The PDK used here is ASAP7 with modified .lib files: the timing, capacitance and power values were changed, while the .lef, .gds and wire RC files are unchanged. All results below are for the modified .lib, and differ from what the original PDK gives.

File: config.mk
export PLATFORM = asap7
export DESIGN_NAME = multicycle_sequencer
export DESIGN_NICKNAME = d
export VERILOG_FILES = /design/src/rtl/multicycle_sequencer.sv
export SDC_FILE = /design/constraint.sdc
export NUM_CORES = 1
export LEC_CHECK = 0
export BUFFER_PORTS_ARGS = -buffer_cell BUFx2_ASAP7_75t_R
export CAP_MARGIN = 20
export CELL_PAD_IN_SITES_DETAIL_PLACEMENT = 1
export CELL_PAD_IN_SITES_GLOBAL_PLACEMENT = 2
export CORE_ASPECT_RATIO = 0.9
export CORE_MARGIN = 3
export CORE_UTILIZATION = 26
export CORNER = TC
export CTS_CLUSTER_DIAMETER = 10
export DETAILED_ROUTE_END_ITERATION = 12
export GPL_ROUTABILITY_DRIVEN = 0
export HOLD_SLACK_MARGIN = 2.0
export PLACE_DENSITY = 0.6
export SETUP_SLACK_MARGIN = 30.0
export SLEW_MARGIN = 20
export SYNTH_ARGS = -nofsm -noshare
export SYNTH_HDL_FRONTEND = slang
export SYNTH_SLANG_ARGS = --single-unit
export TC_NLDM_LIB_FILES = /design/modified/asap7sc7p5t_AO_RVT_TT_nldm_211120.lib /design/modified/asap7sc7p5t_INVBUF_RVT_TT_nldm_220122.lib /design/modified/asap7sc7p5t_OA_RVT_TT_nldm_211120.lib /design/modified/asap7sc7p5t_SIMPLE_RVT_TT_nldm_211120.lib /design/modified/asap7sc7p5t_SEQ_RVT_TT_nldm_220123.lib
File: constraint.sdc
# times in ps, capacitances in fF
create_clock -name clk -period 435 [get_ports clk]
set_clock_uncertainty 10 [all_clocks]
set_input_delay 87 -clock clk [delete_from_list [all_inputs] [get_ports clk]]
set_output_delay 87 -clock clk [all_outputs]
set_load 5 [all_outputs]
File: src/rtl/multicycle_sequencer.sv
// Main control FSM of the multi-cycle RV32I core: FETCH/DECODE/EXEC/MEM/WB sequencing,
// strobe generation, retired-instruction counting and sticky halt on illegal or bus timeout.
module multicycle_sequencer #(
    parameter int unsigned CNT_W       = 32,
    parameter int unsigned MEM_TIMEOUT = 15
) (
    input  logic             clk,
    input  logic             rst,
    output logic             imem_req,
    input  logic             imem_ack,
    output logic             ir_en,
    input  logic             load,
    input  logic             store,
    input  logic             Jal,
    input  logic             Jalr,
    input  logic             branch_on,
    input  logic             branch_result,
    input  logic             illegal,
    output logic             dmem_req,
    output logic             dmem_we,
    input  logic             dmem_ack,
    output logic             reg_write_en,
    output logic             pc_en,
    output logic [1:0]       pc_sel,
    output logic             halt,
    output logic             bus_err,
    output logic [CNT_W-1:0] instret,
    output logic [2:0]       state
);

    typedef enum logic [2:0] {
        S_FETCH  = 3'd0,
        S_DECODE = 3'd1,
        S_EXEC   = 3'd2,
        S_MEM    = 3'd3,
        S_WB     = 3'd4,
        S_HALT   = 3'd5
    } state_t;

    localparam int unsigned     TO_W    = (MEM_TIMEOUT > 1) ? $clog2(MEM_TIMEOUT) : 1;
    localparam logic [TO_W-1:0] TO_LAST = TO_W'(MEM_TIMEOUT - 1);

    state_t           state_q, state_d;
    logic             load_q, load_d;
    logic             store_q, store_d;
    logic             jal_q, jal_d;
    logic             jalr_q, jalr_d;
    logic             branch_q, branch_d;
    logic             taken_q, taken_d;
    logic [TO_W-1:0]  tcnt_q, tcnt_d;
    logic             bus_err_q, bus_err_d;
    logic [CNT_W-1:0] instret_q, instret_d;

    always_ff @(posedge clk) begin
        if (rst) begin
            state_q   <= S_FETCH;
            load_q    <= 1'b0;
            store_q   <= 1'b0;
            jal_q     <= 1'b0;
            jalr_q    <= 1'b0;
            branch_q  <= 1'b0;
            taken_q   <= 1'b0;
            tcnt_q    <= '0;
            bus_err_q <= 1'b0;
            instret_q <= '0;
        end else begin
            state_q   <= state_d;
            load_q    <= load_d;
            store_q   <= store_d;
            jal_q     <= jal_d;
            jalr_q    <= jalr_d;
            branch_q  <= branch_d;
            taken_q   <= taken_d;
            tcnt_q    <= tcnt_d;
            bus_err_q <= bus_err_d;
            instret_q <= instret_d;
        end
    end

    always_comb begin
        state_d   = state_q;
        load_d    = load_q;
        store_d   = store_q;
        jal_d     = jal_q;
        jalr_d    = jalr_q;
        branch_d  = branch_q;
        taken_d   = taken_q;
        tcnt_d    = tcnt_q;
        bus_err_d = bus_err_q;
        instret_d = instret_q;
        case (state_q)
            S_FETCH: begin
                if (imem_ack) state_d = S_DECODE;
            end
            S_DECODE: begin
                load_d   = load;
                store_d  = store;
                jal_d    = Jal;
                jalr_d   = Jalr;
                branch_d = branch_on;
                taken_d  = branch_result;
                if (illegal || (load && store)) state_d = S_HALT;
                else                            state_d = S_EXEC;
            end
            S_EXEC: begin
                tcnt_d  = '0;
                state_d = (load_q || store_q) ? S_MEM : S_WB;
            end
            S_MEM: begin
                // An ack arriving on the final permitted cycle still completes the access.
                if (dmem_ack) begin
                    state_d = S_WB;
                end else if (tcnt_q == TO_LAST) begin
                    state_d   = S_HALT;
                    bus_err_d = 1'b1;
                end else begin
                    tcnt_d = tcnt_q + TO_W'(1);
                end
            end
            S_WB: begin
                instret_d = instret_q + CNT_W'(1);
                state_d   = S_FETCH;
            end
            S_HALT:  state_d = S_HALT;
            default: state_d = S_HALT;
        endcase
    end

    always_comb begin
        imem_req     = 1'b0;
        dmem_req     = 1'b0;
        dmem_we      = 1'b0;
        reg_write_en = 1'b0;
        pc_en        = 1'b0;
        pc_sel       = 2'b00;
        halt         = 1'b0;
        case (state_q)
            S_FETCH: imem_req = 1'b1;
            S_MEM: begin
                dmem_req = 1'b1;
                dmem_we  = store_q;
            end
            S_WB: begin
                pc_en        = 1'b1;
                reg_write_en = ~store_q & ~branch_q;
                if (jalr_q)                        pc_sel = 2'b10;
                else if (jal_q || (branch_q && taken_q)) pc_sel = 2'b01;
                else                               pc_sel = 2'b00;
            end
            S_HALT:  halt = 1'b1;
            default: ;
        endcase
    end

    assign ir_en   = (state_q == S_FETCH) & imem_ack;
    assign bus_err = bus_err_q;
    assign instret = instret_q;
    assign state   = state_q;

endmodule

File: asap7_excerpts/config.mk
# Excerpt of asap7/config.mk
# The design's config.mk overrides what is set with ?=.
export DONT_USE_CELLS          = *x1p*_ASAP7* *xp*_ASAP7*
export DONT_USE_CELLS          += SDF* ICG*
export MIN_ROUTING_LAYER       ?= M2
export MIN_CLK_ROUTING_LAYER   ?= M4
export MAX_ROUTING_LAYER       ?= M7
File: asap7_excerpts/tech.lef
# Excerpt of asap7/lef/asap7_tech_1x_201209.lef
LAYER M2
  TYPE ROUTING ;
  DIRECTION HORIZONTAL ;
  WIDTH 0.018 ;
  PITCH 0.045 0.036 ;
END M2
LAYER M3
  TYPE ROUTING ;
  DIRECTION VERTICAL ;
  PITCH 0.036 ;
  WIDTH 0.018 ;
END M3
LAYER M4
  TYPE ROUTING ;
  DIRECTION HORIZONTAL ;
  PITCH 0.048 ;
  WIDTH 0.024 ;
END M4
LAYER M5
  TYPE ROUTING ;
  DIRECTION VERTICAL ;
  PITCH 0.048 ;
  WIDTH 0.024 ;
END M5
LAYER M6
  TYPE ROUTING ;
  DIRECTION HORIZONTAL ;
  PITCH 0.064 ;
  WIDTH 0.032 ;
END M6
LAYER M7
  TYPE ROUTING ;
  DIRECTION VERTICAL ;
  PITCH 0.064 ;
  WIDTH 0.032 ;
  TYPE ROUTING ;
  DIRECTION VERTICAL ;
END M7
# Excerpt of asap7/lef/asap7sc7p5t_28_R_1x_220121a.lef
SITE asap7sc7p5t
  CLASS CORE ;
  SIZE 0.054 BY 0.270 ;
END asap7sc7p5t
File: asap7_excerpts/setRC.tcl
# Excerpt of asap7/setRC.tcl
# Resistance in kohm and capacitance in fF, per um of wire. Final timing uses extracted values instead.
set_layer_rc -layer M2 -resistance 4.62311E-02 -capacitance 1.84542E-01
set_layer_rc -layer M3 -resistance 3.63251E-02 -capacitance 1.53955E-01
set_layer_rc -layer M4 -resistance 2.03083E-02 -capacitance 1.89434E-01
set_layer_rc -layer M5 -resistance 1.93005E-02 -capacitance 1.71593E-01
set_layer_rc -layer M6 -resistance 1.18619E-02 -capacitance 1.76146E-01
set_layer_rc -layer M7 -resistance 1.25311E-02 -capacitance 1.47030E-01
set_wire_rc -signal -resistance 3.23151E-02 -capacitance 1.73323E-01
set_wire_rc -clock -resistance 5.13971E-02 -capacitance 1.44549E-01
File: asap7_excerpts/modified/cells.lib
/* modified .lib: these are not the original PDK's values */
/* Excerpt of the modified library that the flow read. Cells: for some kinds of gate, the type with
   the most instances after synthesis (run 1). Some cells of the worst setup path after layout (run
   1) are included. Delay tables are given for some arcs of that path, cut to the rows and columns
   near its slews and loads. The other tables are samples, cut to their first index points. Units
   and nominal conditions, the same in each file, are given once. Everything else is left out. */
/* /design/modified/asap7sc7p5t_AO_RVT_TT_nldm_211120.lib (modified) */
library (asap7sc7p5t_AO_RVT_TT_nldm_211120) {
  delay_model : table_lookup;
  capacitive_load_unit (1,ff);
  leakage_power_unit : "1pW";
  time_unit : "1ps";
  voltage_unit : "1V";
  nom_voltage : 0.7;
  lu_table_template (delay_template_7x7_x1) {
    variable_1 : input_net_transition;
    variable_2 : total_output_net_capacitance;
  }
  cell (AOI21x1_ASAP7_75t_R) {
    area : 0.11664;
    leakage_power () {
      value : 152.351;
    }
    pin (Y) {
      direction : output;
      function : "(!A1 * !B) + (!A2 * !B)";
      timing () {
        related_pin : "A1";
        timing_sense : negative_unate;
        timing_type : combinational;
        cell_rise (delay_template_7x7_x1) {
          index_1 ("5, 10");
          index_2 ("0.36, 0.72, 1.44");
          values ( \
            "11.7603, 13.9596, 18.1856", \
            "13.5554, 15.7339, 19.9851" \
          );
        }
      }
    }
    pin (A1) {
      direction : input;
      capacitance : 0.934517;
    }
    pin (A2) {
      direction : input;
      capacitance : 0.809163;
    }
    pin (B) {
      direction : input;
      capacitance : 0.952871;
    }
  }
}
/* /design/modified/asap7sc7p5t_INVBUF_RVT_TT_nldm_220122.lib (modified) */
library (asap7sc7p5t_INVBUF_RVT_TT_nldm_211120) {
  lu_table_template (delay_template_7x7_x1) {
    variable_1 : input_net_transition;
    variable_2 : total_output_net_capacitance;
  }
  cell (BUFx2_ASAP7_75t_R) {
    area : 0.0729;
    leakage_power () {
      value : 223.739;
    }
    pin (Y) {
      direction : output;
      function : "A";
      timing () {
        related_pin : "A";
        timing_sense : positive_unate;
        timing_type : combinational;
        cell_rise (delay_template_7x7_x1) {
          index_1 ("5, 10");
          index_2 ("2.88, 5.76");
          values ( \
            "21.3145, 27.6032", \
            "23.1122, 29.5161" \
          );
        }
      }
    }
    pin (A) {
      direction : input;
      capacitance : 0.571679;
    }
  }
  cell (INVx1_ASAP7_75t_R) {
    area : 0.04374;
    leakage_power () {
      value : 56.7863;
    }
    pin (Y) {
      direction : output;
      function : "!A";
    }
    pin (A) {
      direction : input;
      capacitance : 0.607529;
    }
  }
  cell (INVx2_ASAP7_75t_R) {
    area : 0.05832;
    pin (Y) {
      direction : output;
      function : "!A";
      timing () {
        related_pin : "A";
        timing_sense : negative_unate;
        timing_type : combinational;
        cell_rise (delay_template_7x7_x1) {
          index_1 ("20, 40");
          index_2 ("2.88, 5.76, 11.52");
          values ( \
            "15.412, 21.6117, 33.3974", \
            "20.8868, 28.9236, 41.1842" \
          );
        }
      }
    }
    pin (A) {
      direction : input;
      capacitance : 1.16895;
    }
  }
}
/* /design/modified/asap7sc7p5t_OA_RVT_TT_nldm_211120.lib (modified) */
library (asap7sc7p5t_OA_RVT_TT_nldm_211120) {
  lu_table_template (delay_template_7x7_x1) {
    variable_1 : input_net_transition;
    variable_2 : total_output_net_capacitance;
  }
  cell (OA211x2_ASAP7_75t_R) {
    area : 0.11664;
    leakage_power () {
      value : 234.5;
    }
    pin (Y) {
      direction : output;
      function : "(A1 * B * C) + (A2 * B * C)";
      timing () {
        related_pin : "A1";
        timing_sense : positive_unate;
        timing_type : combinational;
        cell_rise (delay_template_7x7_x1) {
          index_1 ("5, 10");
          index_2 ("1.44, 2.88, 5.76");
          values ( \
            "35.4269, 41.0649, 50.4782", \
            "37.3244, 42.9695, 52.3716" \
          );
        }
      }
    }
    pin (A1) {
      direction : input;
      capacitance : 0.561306;
    }
    pin (A2) {
      direction : input;
      capacitance : 0.594444;
    }
    pin (B) {
      direction : input;
      capacitance : 0.452884;
    }
    pin (C) {
      direction : input;
      capacitance : 0.465122;
    }
  }
}
/* /design/modified/asap7sc7p5t_SIMPLE_RVT_TT_nldm_211120.lib (modified) */
library (asap7sc7p5t_SIMPLE_RVT_TT_nldm_211120) {
  lu_table_template (delay_template_7x7_x1) {
    variable_1 : input_net_transition;
    variable_2 : total_output_net_capacitance;
  }
  power_lut_template (power_template_7x7_x1) {
    variable_1 : input_transition_time;
    variable_2 : total_output_net_capacitance;
  }
  cell (AND2x2_ASAP7_75t_R) {
    area : 0.08748;
    leakage_power () {
      value : 178.245;
    }
    pin (Y) {
      direction : output;
      function : "(A * B)";
      timing () {
        related_pin : "A";
        timing_sense : positive_unate;
        timing_type : combinational;
        cell_rise (delay_template_7x7_x1) {
          index_1 ("5, 10");
          index_2 ("1.44, 2.88");
          values ( \
            "25.1156, 29.7469", \
            "26.6812, 31.2986" \
          );
        }
      }
      internal_power () {
        related_pin : "B";
        rise_power (power_template_7x7_x1) {
          index_1 ("5, 10, 20");
          index_2 ("1.44, 2.88, 5.76");
          values ( \
            "0.154085, 0.161061, 0.168204", \
            "0.151109, 0.158008, 0.165315", \
            "0.145748, 0.149752, 0.156124" \
          );
        }
      }
    }
    pin (A) {
      direction : input;
      capacitance : 0.594491;
    }
    pin (B) {
      direction : input;
      capacitance : 0.647376;
    }
  }
  cell (NAND2x1_ASAP7_75t_R) {
    area : 0.08748;
    leakage_power () {
      value : 175.172;
    }
    pin (Y) {
      direction : output;
      function : "(!A) + (!B)";
    }
    pin (A) {
      direction : input;
      capacitance : 1.18822;
    }
    pin (B) {
      direction : input;
      capacitance : 1.1884;
    }
  }
  cell (NAND2x2_ASAP7_75t_R) {
    area : 0.1458;
    pin (Y) {
      direction : output;
      function : "(!A) + (!B)";
      timing () {
        related_pin : "A";
        timing_sense : negative_unate;
        timing_type : combinational;
        cell_fall (delay_template_7x7_x1) {
          index_1 ("20, 40, 80");
          index_2 ("1.44, 2.88, 5.76");
          values ( \
            "13.9969, 17.3356, 23.3114", \
            "17.3836, 21.5222, 28.5475", \
            "21.3607, 26.9987, 35.9869" \
          );
        }
      }
    }
    pin (A) {
      direction : input;
      capacitance : 2.30646;
    }
    pin (B) {
      direction : input;
      capacitance : 2.44742;
    }
  }
  cell (NOR2x1_ASAP7_75t_R) {
    area : 0.08748;
    leakage_power () {
      value : 109.144;
    }
    pin (Y) {
      direction : output;
      function : "(!A * !B)";
      timing () {
        related_pin : "A";
        timing_sense : negative_unate;
        timing_type : combinational;
        cell_rise (delay_template_7x7_x1) {
          index_1 ("5, 10");
          index_2 ("0.72, 1.44, 2.88");
          values ( \
            "11.0154, 14.3454, 20.9054", \
            "12.8, 16.1562, 22.7504" \
          );
        }
      }
    }
    pin (A) {
      direction : input;
      capacitance : 1.1015;
    }
    pin (B) {
      direction : input;
      capacitance : 1.1189;
    }
  }
  cell (OR3x1_ASAP7_75t_R) {
    area : 0.08748;
    leakage_power () {
      value : 116.568;
    }
    pin (Y) {
      direction : output;
      function : "(A) + (B) + (C)";
      timing () {
        related_pin : "C";
        timing_sense : positive_unate;
        timing_type : combinational;
        cell_fall (delay_template_7x7_x1) {
          index_1 ("10, 20, 40");
          index_2 ("0.72, 1.44");
          values ( \
            "27.6203, 31.0373", \
            "29.6044, 33.0166", \
            "33.1079, 36.5537" \
          );
        }
      }
    }
    pin (A) {
      direction : input;
      capacitance : 0.656575;
    }
    pin (B) {
      direction : input;
      capacitance : 0.613899;
    }
    pin (C) {
      direction : input;
      capacitance : 0.614216;
    }
  }
  cell (XNOR2x2_ASAP7_75t_R) {
    area : 0.16038;
    leakage_power () {
      value : 210.518;
    }
    pin (Y) {
      direction : output;
      function : "(A * B) + (!A * !B)";
      timing () {
        related_pin : "A";
        timing_sense : positive_unate;
        timing_type : combinational;
        when : "B";
        cell_rise (delay_template_7x7_x1) {
          index_1 ("5, 10");
          index_2 ("1.44, 2.88, 5.76");
          values ( \
            "20.5566, 24.0258, 29.9835", \
            "21.6404, 25.1092, 31.0681" \
          );
        }
      }
      internal_power () {
        related_pin : "B";
        when : "!A";
        rise_power (power_template_7x7_x1) {
          index_1 ("5, 10, 20");
          index_2 ("1.44, 2.88");
          values ( \
            "0.66598, 0.676639", \
            "0.660596, 0.670813", \
            "0.652667, 0.662884" \
          );
        }
      }
    }
    pin (A) {
      direction : input;
      capacitance : 1.05047;
    }
    pin (B) {
      direction : input;
      capacitance : 1.01558;
    }
  }
}
/* /design/modified/asap7sc7p5t_SEQ_RVT_TT_nldm_220123.lib (modified) */
library (asap7sc7p5t_SEQ_RVT_TT_nldm_220123) {
  lu_table_template (delay_template_7x7) {
    variable_1 : input_net_transition;
    variable_2 : total_output_net_capacitance;
  }
  power_lut_template (passive_power_template_7x1) {
    variable_1 : input_transition_time;
  }
  cell (DFFHQNx1_ASAP7_75t_R) {
    area : 0.2916;
    leakage_power () {
      value : 379.066;
    }
    pin (QN) {
      direction : output;
      function : "IQN";
      timing () {
        related_pin : "CLK";
        timing_sense : non_unate;
        timing_type : rising_edge;
        cell_fall (delay_template_7x7) {
          index_1 ("10, 20, 40");
          index_2 ("2.88, 5.76");
          values ( \
            "72.2129, 87.0007", \
            "76.1056, 90.8971", \
            "82.8027, 97.5967" \
          );
        }
      }
    }
    pin (CLK) {
      direction : input;
      capacitance : 0.469989;
      internal_power () {
        when : "(!D * !QN)";
        fall_power (passive_power_template_7x1) {
          index_1 ("5, 10");
          values ( \
            "0.625482, 0.621741" \
          );
        }
      }
    }
    pin (D) {
      direction : input;
      capacitance : 0.553234;
    }
    ff (IQN,IQNN) {
      clocked_on : "CLK";
      next_state : "!D";
    }
  }
}
Results with the modified .lib:
## After elaboration in Yosys (flattened, before gate mapping)

Cells that the tools add are included.

| cells by class | value |
|---|---|
| equal/unequal tests | 10 |
| muxes and demuxes | 18 |
| reductions and logical operators | 10 |
| add/subtract/negate cells | 2 |
| bitwise gates (word level) | 5 |

Operators by type and width:

| operator | number |
|---|---|
| $add 32x1->32 const B | 1 |
| $mux 3 | 5 |
| $pmux 3 s5 | 1 |
| $mux 4 | 2 |
| $pmux 4 s2 | 1 |
| $mux 1 | 7 |
| $eq 3x2->1 const B | 2 |
| $eq 3x3->1 const B | 2 |
| $ne 2x2->1 const B | 3 |
| $reduce_and 3->1 | 2 |
| $add 4x1->4 const B | 1 |
| $eq 4x4->1 const B | 1 |
| $mux 2 | 2 |
| $eq 3x1->1 const B | 1 |
| $logic_not 3->1 | 1 |
| $logic_or 1x1->1 | 3 |
| $ne 3x3->1 const B | 1 |
| $not 1->1 | 3 |
| $and 1x1->1 | 2 |
| $logic_and 1x1->1 | 2 |
| $reduce_and 2->1 | 1 |
| $reduce_bool 2->1 | 1 |

| word-level totals | value |
|---|---|
| logic and storage cells | 55 |
| bits of input ports | 11 |
| output and inout bits | 45 |
| register bits | 46 |

## Depth between registers and ports, before layout

Gate-level depths: netlist (run 1).

| depth | value |
|---|---|
| depth in word-level cells | 5 |
| mapped depth | 7 |
| mapped depth without buffers | 5 |

## Worst setup path after synthesis (run 1)

No wires, ideal clock.

| timing | value |
|---|---|
| path kind | register to register |
| start point | register instret_q[3] (netlist: instret[3]) |
| end point | register instret_q[24] (netlist: instret[24]) |
| slack | 85.8 ps |
| clock period less this slack | 349.2 ps |
| buffers on the path | 1 |
| cell stages (with the launch flop) | 7 |
| data required time | 400.4 ps |
| setup time | 24.6 ps |
| data arrival time | 314.5 ps |
| cells stage by stage | DFFHQNx1 OR4x1 OR5x1 BUFx6f OR5x1 NAND2x1 AND3x2 |

| on the way | value |
|---|---|
| cells in the longest elaborated chain, start to end | 1 |

RTL lines:

| what | line | source |
|---|---|---|
| start: declaration | 52 | `logic [CNT_W-1:0] instret_q, instret_d;` |
| start signal: assignment | 76 | `instret_q <= instret_d;` |
| $add 32x1->32 | 121 | `instret_d = instret_q + CNT_W'(1);` |

Every way passes these cells.
A chain may end at the register's enable or synchronous reset.

## Worst setup path after layout (run 1)

| timing | value |
|---|---|
| start point | register state_q[1] (netlist: state[1]) |
| end point | output dmem_we |

| on the way | value |
|---|---|
| cells in the longest elaborated chain, start to end | 2 |

RTL lines:

| what | line | source |
|---|---|---|
| start: declaration | 43 | `state_t state_q, state_d;` |
| start signal: assignment | 67 | `state_q <= state_d;` |
| $eq 3x2->1 | 137 | `case (state_q)` |
| $mux 1 | 137 |  |
| end: declaration | 20 | `output logic dmem_we,` |

Every way passes these cells.

## Use of the excerpt's cells after synthesis (run 1)

Cells by type:

| library cell | number | area (um^2) |
|---|---|---|
| DFFHQNx1 | 46 | 13.414 |
| INVx1 | 40 | 1.750 |
| AND2x2 | 24 | 2.100 |
| OR3x1 | 24 | 2.100 |
| XNOR2x2 | 20 | 3.208 |
| NAND2x1 | 13 | 1.137 |
| OA211x2 | 9 | 1.050 |
| BUFx2 | 8 | 0.583 |
| NOR2x1 | 7 | 0.612 |
| AOI21x1 | 6 | 0.700 |
| INVx2 | 2 | 0.117 |
| NAND2x2 | 1 | 0.146 |
| other types (16) | 80 | 8.281 |
| total | 280 | 35.196 |

## Slew, load and delay along the final worst setup path (run 1)

With extracted wires. A load is pins plus wire; the timer also models wire resistance, so a delay can differ from the table's value at that load.

| start of the path | value |
|---|---|
| path kind | register to output |
| launch clock arrival | 61.9 ps |

Arc by arc:

| library cell | arc | edges | input wire delay (ps) | input transition (ps) | fanout | load (fF) | arc delay (ps) | output arrival (ps) |
|---|---|---|---|---|---|---|---|---|
| DFFHQNx1 | CLK -> QN | rise -> fall | 0.0 | 27.5 | 2 | 3.31 | 80.7 | 142.6 |
| BUFx3 | A -> Y | fall -> fall | 0.1 | 45.7 | 6 | 6.32 | 37.0 | 179.7 |
| INVx2 | A -> Y | fall -> rise | 1.9 | 22.5 | 5 | 5.34 | 21.4 | 203.0 |
| NAND2x2 | A -> Y | rise -> fall | 0.4 | 29.5 | 6 | 4.82 | 23.6 | 227.0 |
| OR3x1 | C -> Y | fall -> fall | 0.2 | 36.1 | 1 | 0.69 | 32.3 | 259.5 |
| INVx1 | A -> Y | fall -> rise | 0.1 | 11.9 | 1 | 0.61 | 9.1 | 268.7 |
| BUFx2 | A -> Y | rise -> rise | 0.0 | 9.6 | 1 | 5.45 | 28.1 | 296.8 |

| end of the path | value |
|---|---|
| data arrival time | 297.8 ps |
| data required time | 338.0 ps |
| slack | 40.2 ps |

Results with the modified .lib:
==> results of run 1 <==
[cells by family after synthesis]
| family | count (synthesis) | share of synthesized area, % |
|---|---|---|
| and+or+nand+nor | 130 | 34.71 |
| DFF | 46 | 38.11 |
| xor gates and xnor gates | 21 | 9.569 |
| buffers and inverters | 54 | 8.202 |
| AOI/OAI and AO/OA | 29 | 9.403 |
[worst max path at each step]
stage | slack [ps] | cells after the start | to
final | 40 | 6 | dmem_we
after global routing | 26 | 6 | dmem_we
after CTS | 31 | 6 | dmem_we
after detailed placement | 70 | 5 | instret[24]$_SDFFE_PP0P_
after global placement | 74 | 5 | instret[24]$_SDFFE_PP0P_
after floorplan | 86 | 6 | instret[24]$_SDFFE_PP0P_
[worst register-to-register path: stages (launching register included)]
cell      delay, ps
DFFHQNx1         82
NAND2x2          32
BUFx3            33
OR5x1            81
OR5x1            60
NAND2x1          18
AND3x2           39
[routing by layer]
metal | track usage [%] | up-vias
M7 | 0 | -
M4 | 1.824 | 56
M6 | 0 | 0
M1 | - | 1065
M2 | 7.508 | 1409
M3 | 5.967 | 101
M5 | 2.087 | 2
[cell type report]
class                   count  area [sq um]
clock buffers               7        0.6561
repair buffers             65         4.884
fillers                   770         86.33
flip-flops and latches     46         13.41
clock inverters             1       0.07290
multi-input cells         180         19.01
well taps                  78         2.274
inverters                  42         1.866
[where the power goes]
part	leakage, nW	internal (mW)	switching, mW	total [mW]
registers	16.7	0.140	0.00335	0.144
clock network	1.29	0.0370	0.0418	0.0788
logic	39.7	0.0176	0.0192	0.0369
total	57.7	0.195	0.0643	0.259
[Yosys cell counts, drive strengths merged, types with 2 or more instances]
cell type,n
BUF,12
OA21,3
OA211,9
OR4,16
XNOR2,20
AO21,2
INV,42
NOR3,2
AND2,24
NOR2,7
OR5,12
OR2,7
OR3,24
AOI21,6
NAND2,14
AND3,22
DFFHQN,46
OAI21,8
[per-stage QoR]
step	setup slack [ps]	total power, mW	hold slack (ps)	std cells	cell area (sq um)
after floorplan	85.84	0.1761	53.50	280	35.20
after global placement	74.16	0.1842	57.03	408	41.07
after detailed placement	70.32	0.1842	58.02	408	41.07
after CTS	31.14	0.2599	31.39	416	41.86
after global routing	26.00	0.2683	30.51	419	42.18
final	40.22	0.2594	32.85	419	42.18
[cell usage in the layout, fill, tap and decap left out, types with 2 or more instances in the layout]
master / count
AND2x2: 24
AND3x1: 21
AO21x1: 2
AOI21x1: 6
BUFx2: 57
BUFx3: 10
BUFx4: 5
DFFHQNx1: 46
INVx1: 40
INVx2: 2
NAND2x1: 12
NAND2x2: 2
NOR2x1: 6
NOR3x1: 2
OA211x2: 9
OA21x2: 3
OAI21x1: 8
OR2x2: 7
OR3x1: 24
OR4x1: 16
OR5x1: 12
XNOR2x2: 20
[what timing repair did]
action / 4_1_cts / 5_1_grt
setup endpoints to repair: 2 / 3
setup buffers: 0 / 3
resized for setup: 1 / 1
pin swaps: 0 / 1
==> summary.md, run 1 <==
| Metric | Value |
|---|---|
| Status | `finished clean` |
| TritonRoute pass-1 iters | `3` |
| Post-DP HPWL | `721.8 um` |
| Post-Route WL | `907 um` |
| Peak VDD IR | `1.546 mV` |
| Cell taking the most area after synthesis | `DFFHQNx1` |
| Synth-to-Final Area Change | `19.84%` |
| M3 WL | `368 um` |
| HP Class | `input port to register` |
| Fmax | `2533 MHz` |
| Root Buffer | `BUFx4` |
| CP bufs+invs | `4` |
| Share of layout cells above drive strength 1 | `42.23%` |
| Post-Syn Area per Cell | `0.1257 sq um` |
| R2r startpoint | `state[1]$_SDFFE_PP0P_` |
| Mapped Cells | `280` |
| Synth unique cells | `28` |
| RSZ-0062 raised after global routing | `true` |
| Top cells by area, synth | `DFFHQNx1 38%, XNOR2x2 9.1%, AND2x2 6.0%` |
| Largest net degree at the start of global routing | `31` |
| Synth warn | `1` |
| M4 WL | `68 um` |
| Post-synth top area share | `38.11%` |
| Max-cap viol count | `0` |
| Antenna Diode Count | `0` |
| H-tree depth | `2` |
| Total track usage | `3.520%` |
| Worst hold path depth | `2` |
| Final Critical Period | `394.8 ps` |
| CP max stage cell | `DFFHQNx1` |
| First-pass GRT wire length | `1366 um` |
| Least-Margin Pin Slew | `97.68 ps` |
| Number of flip-flops in the largest register | `32` |
| Num Clock Sinks | `46` |
| Clock transition at path regs | `27 ps` |
| DRT iter0 DRCs | `73` |
| Number of I/O port buffers | `55` |
| Drt drc | `0` |
| Hold-critical path endpoint | `instret[6]$_SDFFE_PP0P_` |
| R2R setup slack | `67 ps` |
| Core ar. | `128.5 sq um` |
| M2 wire length | `392 um` |
| Syn Nets | `291` |
| Launch point of the worst path | `state[1]$_SDFFE_PP0P_` |
| Number of hold buffers added after CTS | `0` |
| Worst-path cell chain | `BUFx3, INVx2, NAND2x2, OR3x1, INVx1, BUFx2` |
| Vias | `2633` |
| Die area | `311.2 sq um` |
| Gr ovfl total | `0` |
| Row count | `39` |
| Yosys reg bits | `46` |
| CP Launch Type | `register` |
| Seq/Total Area, Yosys | `38.11%` |
| Antenna Nets Post-Route | `0` |
| Worst Setup End Kind | `output pin` |
| Core Util, Final | `32.82%` |
| Vias in the first global route | `2537` |
| HP Start | `rst` |
| Tcrit/Tclk final | `90.75%` |
| Crit path DAT | `298 ps` |
| Leakage | `57.66 nW` |
| CP Data Required Time | `338 ps` |
| Clock buffer depth | `2` |
| NumNets Final | `351` |
| I/O pin cnt | `56` |
| Num CTS Buffers | `5` |
| CP max FO | `6` |
| Final Max Tran Viols | `0` |
| Final hold violations | `0` |
| TritonCTS clock tree | `built` |
| Setup-failing EPs final | `0` |
| Remaining max-slew budget at the tightest pin | `69.48%` |
| Initial core utilization | `27.39%` |
| Crit path kind | `register to output pin` |
| Die extent in x | `18.26 um` |
| Post-Syn Area | `35.20 sq um` |
| Die H | `17.04 um` |
| Asr flop ratio synth | `0%` |
| Setup TNS | `0 ps` |
| Vias/cell | `6.284` |
| Clock latency on the worst-skew pair | `62 ps` |
| Top FF cell, synth | `DFFHQNx1` |
| R2R cell count | `6` |
| Critical path's top delay family | `buffers and inverters` |
| Wire per inst | `2.165 um` |
| CP max stage delay | `81 ps` |
| R2r endpoint | `instret[24]$_SDFFE_PP0P_` |
| Power per cell area | `6151 nW/um^2` |
Note: power is estimated with default switching activity, not from simulation.
==> inputs of run 2 (changes only) <==
Settings changed: REMOVE_ABC_BUFFERS set to 1.
Results with the modified .lib:
==> run 2 against run 1 <==
Against the previous run:
- wire length fell by 2.4%
- core utilization rose by 0.091 points
- worst hold slack improved by 1.6 ps
- final cell count fell by 0.48%
- via count fell by 4.3%
- sequential cell count did not move
- clock power rose by 24%
- setup slack improved by 2.0 ps
==> summary.md, run 2 (same netlist as run 1, synthesis figures left out) <==
| Metric | Value |
|---|---|
| Logic pwr share | `12.8%` |
| Clk pwr share | `35.3%` |
| R2R cell count | `6` |
| H-tree depth | `2` |
| Sequential share of power | `51.9%` |
| Leakage | `58.12 nW` |
| Dpl ws | `70.07 ps` |
| Vias | `2519` |
| Core ar. | `128.5 sq um` |
| Power per cell area | `6547 nW/um^2` |
| Synth-to-Final Area Change | `20.17%` |
| Post-Route WL | `885 um` |
| Row count | `39` |
| Number of hold buffers added after CTS | `0` |
| Net Sw Frac | `22.93%` |
| Commonest non-fill, non-tap cell in the layout | `BUFx2` |
| CP max FO | `6` |
| Crit path kind | `register to output pin` |
| Total track usage | `3.463%` |
| Worst hold path depth | `2` |
| Vias in the first global route | `2479` |
| R2r endpoint | `instret[24]$_SDFFE_PP0P_` |
| Largest net degree at the start of global routing | `31` |
| R2R setup slack | `65 ps` |
| Tcrit/Tclk final | `90.29%` |
| Share of layout cells above drive strength 1 | `41.89%` |
| Gr ovfl total | `0` |
| I/O pin cnt | `56` |
| Setup-failing EPs final | `0` |
| TritonRoute pass-1 iters | `4` |
| NumNets Final | `349` |
| Setup TNS | `0 ps` |
| CP Data Required Time | `338 ps` |
| DRT iter0 DRCs | `37` |
| Initial core utilization | `27.39%` |
| Launch point of the worst path | `state[1]$_SDFFE_PP0P_` |
| Switching power | `0.06351 mW` |
| Final hold violations | `0` |
| Root Buffer | `BUFx4` |
| Clock transition at path regs | `28 ps` |
| Remaining max-slew budget at the tightest pin | `69.49%` |
| Vias/cell | `6.041` |
| Worst Setup End Kind | `output pin` |
| Wire per inst | `2.122 um` |
| Clock latency on the worst-skew pair | `61 ps` |
| Final Max Tran Viols | `0` |
| Number of flip-flops in the largest register | `32` |
| Clock buffer depth | `2` |
| Drt drc | `0` |
| Die area | `311.2 sq um` |
| TritonCTS clock tree | `built` |
| Antenna Nets Post-Route | `0` |
| Crit path to | `dmem_we` |
| Fmax | `2546 MHz` |
| CP Launch Type | `register` |
| First-pass GRT wire length | `1370 um` |
| R2r startpoint | `state[1]$_SDFFE_PP0P_` |
| Num Clock Sinks | `46` |
| Status | `finished clean` |
| Internal power | `0.2134 mW` |
| Die H | `17.04 um` |
| Die extent in x | `18.26 um` |
| Crit path DAT | `296 ps` |
| Final Critical Period | `392.8 ps` |
| Num CTS Buffers | `5` |
| RSZ-0062 raised after global routing | `true` |
| HP Class | `input port to register` |
| Worst setup margin | `42.22 ps` |
| Number of I/O port buffers | `55` |
| Most frequent cells in the layout | `56 x BUFx2, 46 x DFFHQNx1, 40 x INVx1` |
| Post-DP HPWL | `701.5 um` |
| Least-Margin Pin Slew | `97.64 ps` |
| Max-cap viol count | `0` |
| Peak VDD IR | `1.546 mV` |
| Antenna Diode Count | `0` |
-- run 2: changes by cell type in the layout (fill, tap and decap cells not counted) --
cell	before	now
BUFx3	10	7
BUFx10	0	1
BUFx2	57	56
BUFx6f	0	1
BUFx8	0	1
INVx3	1	0
-- run 2: final cells by class --
| class | instances | area [sq um] |
|---|---|---|
| well taps | 78 | 2.274 |
| clock buffers | 8 | 0.9623 |
| flip-flops and latches | 46 | 13.41 |
| inverters | 42 | 1.866 |
| repair buffers | 63 | 4.768 |
| fillers | 758 | 86.21 |
| multi-input cells | 180 | 19.01 |
-- run 2: timing repair --
action                     in CTS  in global routing
gates cloned                    0                  0
pin swaps                       0                  1
setup buffers                   0                  1
setup endpoints to repair       2                  3
hold endpoints to repair        0                  0
resized for setup               1                  1
-- run 2: worst min path at each step --
| stage | start | endpoint |
|---|---|---|
| CTS | rst | instret[6]$_SDFFE_PP0P_ |
| global route | rst | instret[6]$_SDFFE_PP0P_ |
| finish | rst | instret[6]$_SDFFE_PP0P_ |
| detailed placement | bus_err$_SDFFE_PP0P_ | bus_err$_SDFFE_PP0P_ |
| global placement | bus_err$_SDFFE_PP0P_ | bus_err$_SDFFE_PP0P_ |
| floorplan | bus_err$_SDFFE_PP0P_ | bus_err$_SDFFE_PP0P_ |
-- run 2: worst max-delay path: stages (launching register included) --
cell,delay [ps]
DFFHQNx1,81
BUFx3,38
INVx2,21
NAND2x2,23
OR3x1,32
INVx1,9
BUFx2,28
-- run 2: power groups by stage --
stage / Clock (mW) / Sequential, mW / Combinational [mW]
2_1_floorplan: 0 / 0.151 / 0.0228
3_3_place_gp: 0 / 0.150 / 0.0345
3_5_place_dp: 0 / 0.150 / 0.0344
4_1_cts: 0.0999 / 0.144 / 0.0348
5_1_grt: 0.104 / 0.144 / 0.0375
6_report: 0.0977 / 0.144 / 0.0355
-- run 2: per-stage QoR --
stage          hold slack [ps]  cell area [sq um]  power [mW]  std cells  utilization, %
2_1_floorplan            53.50              34.18      0.1737        268               -
5_1_grt                  30.67              42.30      0.2852        417           32.91
6_report                 34.48              42.30      0.2769        417           32.91
4_1_cts                  32.46              42.15      0.2785        416           32.80
3_3_place_gp             57.89              41.13      0.1843        408           32.01
3_5_place_dp             57.90              41.13      0.1842        408           32.01
-- run 2: metal layers --
metal  global-route usage (%)  vias up  wire (um)
M1                          -     1061          -
M2                      7.687     1335        387
M3                      5.987       92        369
M4                      2.440       31        100
M5                     0.8480        0         27
M6                          0        0          0
M7                          0        -          0
==> inputs of run 3 (changes only) <==
Settings changed: BUFFER_PORTS_ARGS -buffer_cell BUFx2_ASAP7_75t_R to -buffer_cell BUFx4_ASAP7_75t_R.
Results with the modified .lib:
==> run 3 against run 2 <==
Against the previous run:
- critical path type unchanged
- wire length increased by 1.2%
- maximum frequency increased by 3.3%
- design area increased by 4.0%
- non-clock buffer count increased by 1
- power increased by 1.2%
- sequential share of layout area decreased by 1.2 points
- clock power about the same
- largest cell class unchanged
- critical endpoint is now ir_en
- worst hold slack improved by 0.97 ps
- combinational power increased by 9.3%
- first-iteration DRC count decreased by 5.4%
- final cell count increased by 0.24%
- setup slack improved by 13 ps
==> summary.md, run 3 (same netlist as run 1, synthesis figures left out) <==
| Metric | Value |
|---|---|
| Status | `finished clean` |
| Die extent in x | `18.26 um` |
| RSZ-0062 raised after global routing | `false` |
| Worst Setup End Kind | `output pin` |
| Setup TNS | `0 ps` |
| Initial core utilization | `27.39%` |
| CP max stage cell | `DFFHQNx1` |
| Core ar. | `128.5 sq um` |
| Most frequent cells in the layout | `60 x BUFx4, 46 x DFFHQNx1, 40 x INVx1` |
| Gr ovfl total | `0` |
| Die H | `17.04 um` |
| Number of I/O port buffers | `55` |
| Tcrit/Tclk final | `87.38%` |
| DRT iter0 DRCs | `35` |
| CP max stage delay | `81 ps` |
| Total track usage | `3.470%` |
| H-tree depth | `2` |
| Largest net degree at the start of global routing | `29` |
| Remaining max-slew budget at the tightest pin | `64.56%` |
| Peak VDD IR | `1.936 mV` |
| Post-DP HPWL | `705.2 um` |
| Power per cell area | `6370 nW/um^2` |
| I/O pin cnt | `56` |
| Die area | `311.2 sq um` |
| Final hold violations | `0` |
| Final Critical Period | `380.1 ps` |
| Num Clock Sinks | `46` |
| Number of hold buffers added after CTS | `0` |
| Crit path kind | `register to output pin` |
| Commonest non-fill, non-tap cell in the layout | `BUFx4` |
| Root Buffer | `BUFx4` |
| Sequential share of power | `51.2%` |
| Logic pwr share | `13.9%` |
| CP Data Required Time | `338 ps` |
| TritonCTS clock tree | `built` |
| Internal power | `0.2150 mW` |
| Fmax | `2631 MHz` |
| Worst-path cell chain | `BUFx3, AND3x1, AND2x2, BUFx4` |
| Switching power | `0.06524 mW` |
| Vias | `2569` |
| Final Max Tran Viols | `0` |
| Drt drc | `0` |
| Vias/cell | `6.146` |
| Number of flip-flops in the largest register | `32` |
| Clock transition at path regs | `29 ps` |
| Worst hold path depth | `2` |
| Clock latency on the worst-skew pair | `61 ps` |
| R2R cell count | `5` |
| CP bufs+invs | `2` |
| Antenna Diode Count | `0` |
| HP Class | `input port to register` |
| Post-Route WL | `896 um` |
| Critical path depth | `4` |
| Row count | `39` |
| TritonRoute pass-1 iters | `4` |
| Max-cap viol count | `0` |
| Wire per inst | `2.144 um` |
| Num CTS Buffers | `5` |
| Vias in the first global route | `2481` |
| First-pass GRT wire length | `1355 um` |
| Clk pwr share | `34.9%` |
| Dpl ws | `68.11 ps` |
| Synth-to-Final Area Change | `25.02%` |
| CP max FO | `8` |
| CP Launch Type | `register` |
| Net Sw Frac | `23.28%` |
| NumNets Final | `350` |
| Worst setup margin | `54.90 ps` |
| Crit path DAT | `283 ps` |
| Clock buffer depth | `2` |
| Critical path's top delay family | `flip-flops` |
| Share of layout cells above drive strength 1 | `42.06%` |
| Least-Margin Pin Slew | `113.4 ps` |
| Leakage | `66.29 nW` |
| Setup-failing EPs final | `0` |
| Antenna Nets Post-Route | `0` |
run 3: routing by layer:
layer	wire length [um]	GRT usage, %
M7	0	0
M4	100	2.748
M3	354	5.735
M2	394	7.350
M6	0	0
M5	46	1.318
run 3: power by group through the flow:
stage,clock [mW],sequential (mW),combinational [mW]
3_5_place_dp,0,0.150,0.0373
5_1_grt,0.104,0.144,0.0408
2_1_floorplan,0,0.151,0.0228
6_report,0.0978,0.144,0.0388
4_1_cts,0.101,0.144,0.0378
3_3_place_gp,0,0.150,0.0375
run 3: path summary, 6_finish.rpt:
path	start	endpoint	slack, ps
setup / recovery	state[0]$_SDFFE_PP0P_	ir_en	55
hold / removal	rst	instret[6]$_SDFFE_PP0P_	35
setup reg to reg	instret[3]$_SDFFE_PP0P_	instret[24]$_SDFFE_PP0P_	71
hold reg to reg	bus_err$_SDFFE_PP0P_	bus_err$_SDFFE_PP0P_	57
run 3: cell type report:
class                   count  area [sq um]
fillers                   762         84.51
multi-input cells         180         19.01
flip-flops and latches     46         13.41
repair buffers             64         6.459
well taps                  78         2.274
inverters                  42         1.866
clock buffers               7        0.8894
clock inverters             1       0.08748
run 3: metrics by stage:
stage	area, sq um	total power, mW	util, %	hold WS (ps)	std cells
floorplan	34.18	0.1737	-	53.50	268
global placement	42.73	0.1874	33.25	57.53	408
detailed placement	42.73	0.1871	33.25	58.41	408
CTS	43.77	0.2824	34.06	33.46	416
global route	44.00	0.2890	34.24	32.86	418
finish	44.00	0.2803	34.24	35.46	418
run 3: timing repair:
item | in CTS | in global routing
cloned | 0 | 0
setup endpoints to repair | 2 | 3
pin swaps | 0 | 1
setup buffers | 0 | 2
resized for setup | 1 | 1
